===== src/rtl/sub_pipe.sv =====
// Two-stage pipelined unsigned subtractor (x - y) with borrow and zero flags.
// Sklansky prefix carry network between stages; valid/ready on both sides.
module sub_pipe #(
  parameter int W = 6
) (
  input  logic         clk,
  input  logic         rst_n,
  input  logic         in_valid,
  output logic         in_ready,
  input  logic [W-1:0] x,
  input  logic [W-1:0] y,
  output logic         out_valid,
  input  logic         out_ready,
  output logic [W-1:0] d,
  output logic         bw,
  output logic         z
);

  localparam int L = $clog2(W);

  typedef struct packed {
    logic [W-1:0] g;
    logic [W-1:0] p;
    logic [W-1:0] h;
  } s1_t;

  logic         v1;
  logic         v2;
  logic         adv1;
  logic         adv2;
  s1_t          s1;
  logic [W-1:0] gl [L+1];
  logic [W-1:0] pl [L+1];
  logic [W-1:0] dn;
  logic         bwn;
  logic         zn;

  assign adv2      = ~v2 | out_ready;
  assign adv1      = ~v1 | adv2;
  assign in_ready  = adv1;
  assign out_valid = v2;

  always_ff @(posedge clk or negedge rst_n) begin
    if (!rst_n) begin
      v1 <= 1'b0;
      s1 <= '0;
    end else if (adv1) begin
      v1 <= in_valid;
      if (in_valid) begin
        s1.g <= x & ~y;
        s1.p <= x | ~y;
        s1.h <= x ^ ~y;
      end
    end
  end

  // Carry-in of 1 is folded into bit 0 before the prefix tree.
  always_comb begin
    for (int l = 0; l <= L; l++) begin
      gl[l] = '0;
      pl[l] = '0;
    end
    gl[0]    = s1.g;
    gl[0][0] = s1.g[0] | s1.p[0];
    pl[0]    = s1.p;
    for (int l = 0; l < L; l++) begin
      gl[l+1] = gl[l];
      pl[l+1] = pl[l];
      for (int i = 0; i < W; i++) begin
        if (((i >> l) & 1) != 0) begin
          gl[l+1][i] = gl[l][i]
                     | (pl[l][i] & gl[l][((i >> l) << l) - 1]);
          pl[l+1][i] = pl[l][i]
                     & pl[l][((i >> l) << l) - 1];
        end
      end
    end
  end

  assign dn  = s1.h ^ {gl[L][W-2:0], 1'b1};
  assign bwn = ~gl[L][W-1];
  assign zn  = (dn == '0);

  always_ff @(posedge clk or negedge rst_n) begin
    if (!rst_n) begin
      v2 <= 1'b0;
      d  <= '0;
      bw <= 1'b0;
      z  <= 1'b0;
    end else if (adv2) begin
      v2 <= v1;
      if (v1) begin
        d  <= dn;
        bw <= bwn;
        z  <= zn;
      end
    end
  end

endmodule

===== config.mk =====
export PLATFORM = ihp-sg13g2
export DESIGN_NAME = sub_pipe
export DESIGN_NICKNAME = d
export VERILOG_FILES = /design/src/rtl/sub_pipe.sv
export SDC_FILE = /design/constraint.sdc
export NUM_CORES = 1
export LEC_CHECK = 0
export CAP_MARGIN = 20
export CORE_UTILIZATION = 45
export DETAILED_ROUTE_END_ITERATION = 16
export DONT_BUFFER_PORTS = 1
export PLACE_DENSITY = 0.63
export SYNTH_ARGS = -nofsm -noshare
export SYNTH_HDL_FRONTEND = slang
export SYNTH_SLANG_ARGS = --single-unit

===== constraint.sdc =====
create_clock -name clk -period 0.9 [get_ports clk]
set_input_delay 0.18 -clock clk [delete_from_list [all_inputs] [get_ports clk]]
set_output_delay 0.18 -clock clk [all_outputs]
set_load 0.01 [all_outputs]

==> flow_summary.rst <==
.. list-table::
   :header-rows: 1

   * - Metric
     - Value
   * - Critical Path Sink Type
     - flip-flop
   * - Area growth, synth to finish
     - 9.219%
   * - Final setup violation count
     - 3
   * - Outcome
     - complete, but fails checks
   * - Synth Register Bits
     - 28
   * - Number of filler cells placed in the layout
     - 278
   * - F_max
     - 1057 MHz
   * - WL per Instance
     - 22.62 µm
   * - Critical path peak fanout
     - 3
   * - Global placement routability congestion
     - 0.4764
   * - Number of max-fanout violations in the final report
     - 0
   * - PwrDens
     - 1131 nW/µm²
   * - Clock root buffer
     - buf_4
   * - Crit path time final
     - 0.9457 ns
   * - Class of the most critical setup path
     - flip-flop to flip-flop
   * - Ratio of cells with drive above 1 in the final layout
     - 14.77%
   * - First-pass GRT wire length
     - 5284 µm
   * - Number of levels the H-tree was split into
     - 2
   * - Antenna-violating nets left
     - 0
   * - Final number of max-transition violations
     - 0
   * - Tcrit/Tclk final
     - 105.1%
   * - Synthesized netlist cell count
     - 128
   * - Worst reg-to-reg path cell count
     - 6
   * - Ordered cell list for the critical path
     - buf_1, nor2_1, xnor2_1, nor3_1, nand4_1, o21ai_1
   * - Number of tapcells
     - 0
   * - Core area
     - 4866 µm²
   * - Netlist area before placement
     - 2322 µm²
   * - Maximum number of buffers from clock root to sink
     - 2
   * - DPL Wire Length
     - 2623 µm
   * - Yosys warning total
     - 1
   * - Overflow left after global routing
     - 0
   * - Diodes inserted
     - 0
   * - Effective utilization at floorplan
     - between 40% and 50%
   * - TritonCTS clock tree
     - built
   * - Count of input and output buffers
     - 0
   * - Final hold violations
     - 0
   * - Maximum capacitance violations
     - 0
   * - Cell with the biggest individual delay on the critical path
     - dfrbpq_2
   * - Number of antenna violations at the first check in global routing
     - 0
   * - Worst EP required
     - 0.96 ns
   * - Startpoint type of the worst setup path
     - flip-flop
   * - Clk_skew
     - 0.002145 ns
   * - Detailed-routing iteration count for the pre-antenna-repair pass
     - 4
   * - Clock latency on the worst-skew pair
     - 0.19 ns
   * - Pre-CTS setup slack
     - -0.05481 ns
   * - DRC errors left
     - 0
   * - Worst vdd rail ir drop
     - 7.277 mV
   * - Transition time at the pin with the least slew margin
     - 0.1525 ns
   * - Leakage power
     - 159.1 nW
   * - Count of distinct cell types in the synthesized netlist
     - 20
   * - Worst Path Arrival
     - 1.01 ns
   * - Net Count, Synth
     - 144
   * - Nets@finish
     - 167
   * - Global-route total usage across every layer
     - under 10%
   * - Hold crit path type
     - primary input to async pin
   * - Total chip power
     - approximately 0.0029 W
   * - Die span in y
     - 106.8 µm
   * - Slack of the critical path
     - -0.04573 ns
   * - Tightest slew margin relative to the limit
     - 93.92%
   * - # hold bufs at CTS
     - 0
   * - Clock-pin slew on the worst setup and hold paths
     - 0.05 ns
   * - Final core utilization
     - a little over half
   * - Number of DRC markers after the initial detailed-route iteration
     - 51
   * - Fraction of the yosys area taken by sequential cells
     - about three fifths
   * - Avg Synthesized Cell Area
     - 18.14 µm²
   * - Vias/cell
     - 5.993
   * - Die W
     - 106.8 µm
   * - I/O pin cnt
     - 26
   * - Delay of the slowest critical-path stage
     - 0.20 ns
   * - Sink Count
     - 28
   * - Number of global-route vias before repair
     - between 800 and 900
   * - Row count
     - 18
   * - Overall die area
     - 11410 µm²
   * - Setup repair after global routing missed its margin
     - yes
   * - Final wirelength
     - roughly 3400 µm
   * - Number of CTS-inserted buffers
     - 5
   * - Pin count of the biggest net entering global routing
     - 29
   * - Overall via count from detail_route
     - 893
   * - Violations in the final reports
     - setup timing
-- flip-flops by register name, indices dropped and copies added (netlist names) --
name,flops
out_valid,1
z,1
s1,7
pl,6
v1,1
gl,5
bw,1
d,6
-- cell type report --
cell class	instances	area (µm²)	area share, %
clock buffer	5	72.58	2.861
sequential	28	1383	54.51
timing repair buffer	21	199.6	7.868
inverter	2	10.89	0.4292
multi-input combinational	93	870.9	34.33
-- final timing paths --
| kind | start | to | slack [ns] |
|---|---|---|---|
| max reg2reg | pl[0] | z | -0.05 |
| min | rst_n | s1[1] | 0.08 |
| max in group asynchronous | rst_n | out_valid | 0.79 |
| min in group clk | in_valid | v1 | 0.08 |
| max | pl[0] | z | -0.05 |
| min reg2reg | gl[23] | gl[23] | 0.30 |
-- cell usage in the layout, fill, tap and decap left out, drive strengths merged, types with 2 or more instances in the layout --
cell type  count
o21ai         27
nor3           2
inv            2
buf           26
xnor2          5
a21oi          2
nand2b        15
nor2b          7
mux2           2
dfrbpq        28
nand2         27
-- critical path, delay by kind of cell, from the launching register on --
family	cells	cell delay [ns]
AND/OR/NAND/NOR	3	0.35
XOR/XNOR	1	0.11
flip-flops	1	0.20
buffers and inverters	1	0.07
AO/OA/AOI/OAI	1	0.10
-- kinds of logic (layout without fill, tap and decap cells) --
logic type	Yosys count	count (layout)	synth area share [%]
AO/OA/AOI/OAI	30	30	12.03
AND/OR/NAND/NOR	55	55	19.53
XOR/XNOR	6	6	3.750
multiplexers	2	2	1.563
flip-flops	28	28	59.06
buffers and inverters	7	28	4.063
-- power by group --
part,switching [W],internal [W]
logic,0.000165,0.000183
registers,0.000119,0.00195
clock network,0.000243,0.000205
total,0.000527,0.00234
-- timing repair --
item / CTS / global route
gates resized for setup: 6 / 12
pin swaps: 6 / 11
setup endpoints to repair: 6 / 23
setup buffers: 3 / 7
-- Yosys cell counts --
cell,instances,area share (%)
a21oi_1,1,0.39
a21oi_2,1,0.63
a22oi_1,1,0.47
buf_1,1,0.31
buf_4,2,1.3
buf_8,2,2.0
dfrbpq_1,28,59
inv_1,2,0.47
mux2_1,2,1.6
nand2_1,27,8.4
nand2b_1,15,5.9
nand3b_1,1,0.55
nand4_1,1,0.47
nor2_1,1,0.31
nor2b_1,7,2.7
nor3_1,2,0.78
o21ai_1,27,11
or2_1,1,0.39
xnor2_1,5,3.1
xor2_1,1,0.63
-- through the flow --
step / hold slack, ns / std cells / setup TNS, ns / cell area (µm²)
after floorplan: 0.2605 / 128 / 0 / 2322
after global placement: 0.2789 / 135 / 0 / 2335
after detailed placement: 0.2843 / 135 / -0.09677 / 2335
after CTS: 0.08186 / 143 / -0.08604 / 2448
after global routing: 0.07578 / 149 / -0.5412 / 2537
final: 0.08172 / 149 / -0.1209 / 2537
-- routing by layer --
| metal | GRT usage [%] | wire length, µm | part of all wire, % | vias to the layer above |
|---|---|---|---|---|
| Metal1 | - | - | - | 490 |
| Metal2 | 10.54 | 1877 | 56 | 393 |
| Metal3 | 6.810 | 1451 | 43 | 10 |
| Metal4 | 0 | 43 | 1.3 | 0 |
| Metal5 | 0 | 0 | 0 | - |
No activity file was read; power rests on OpenSTA's default activity.
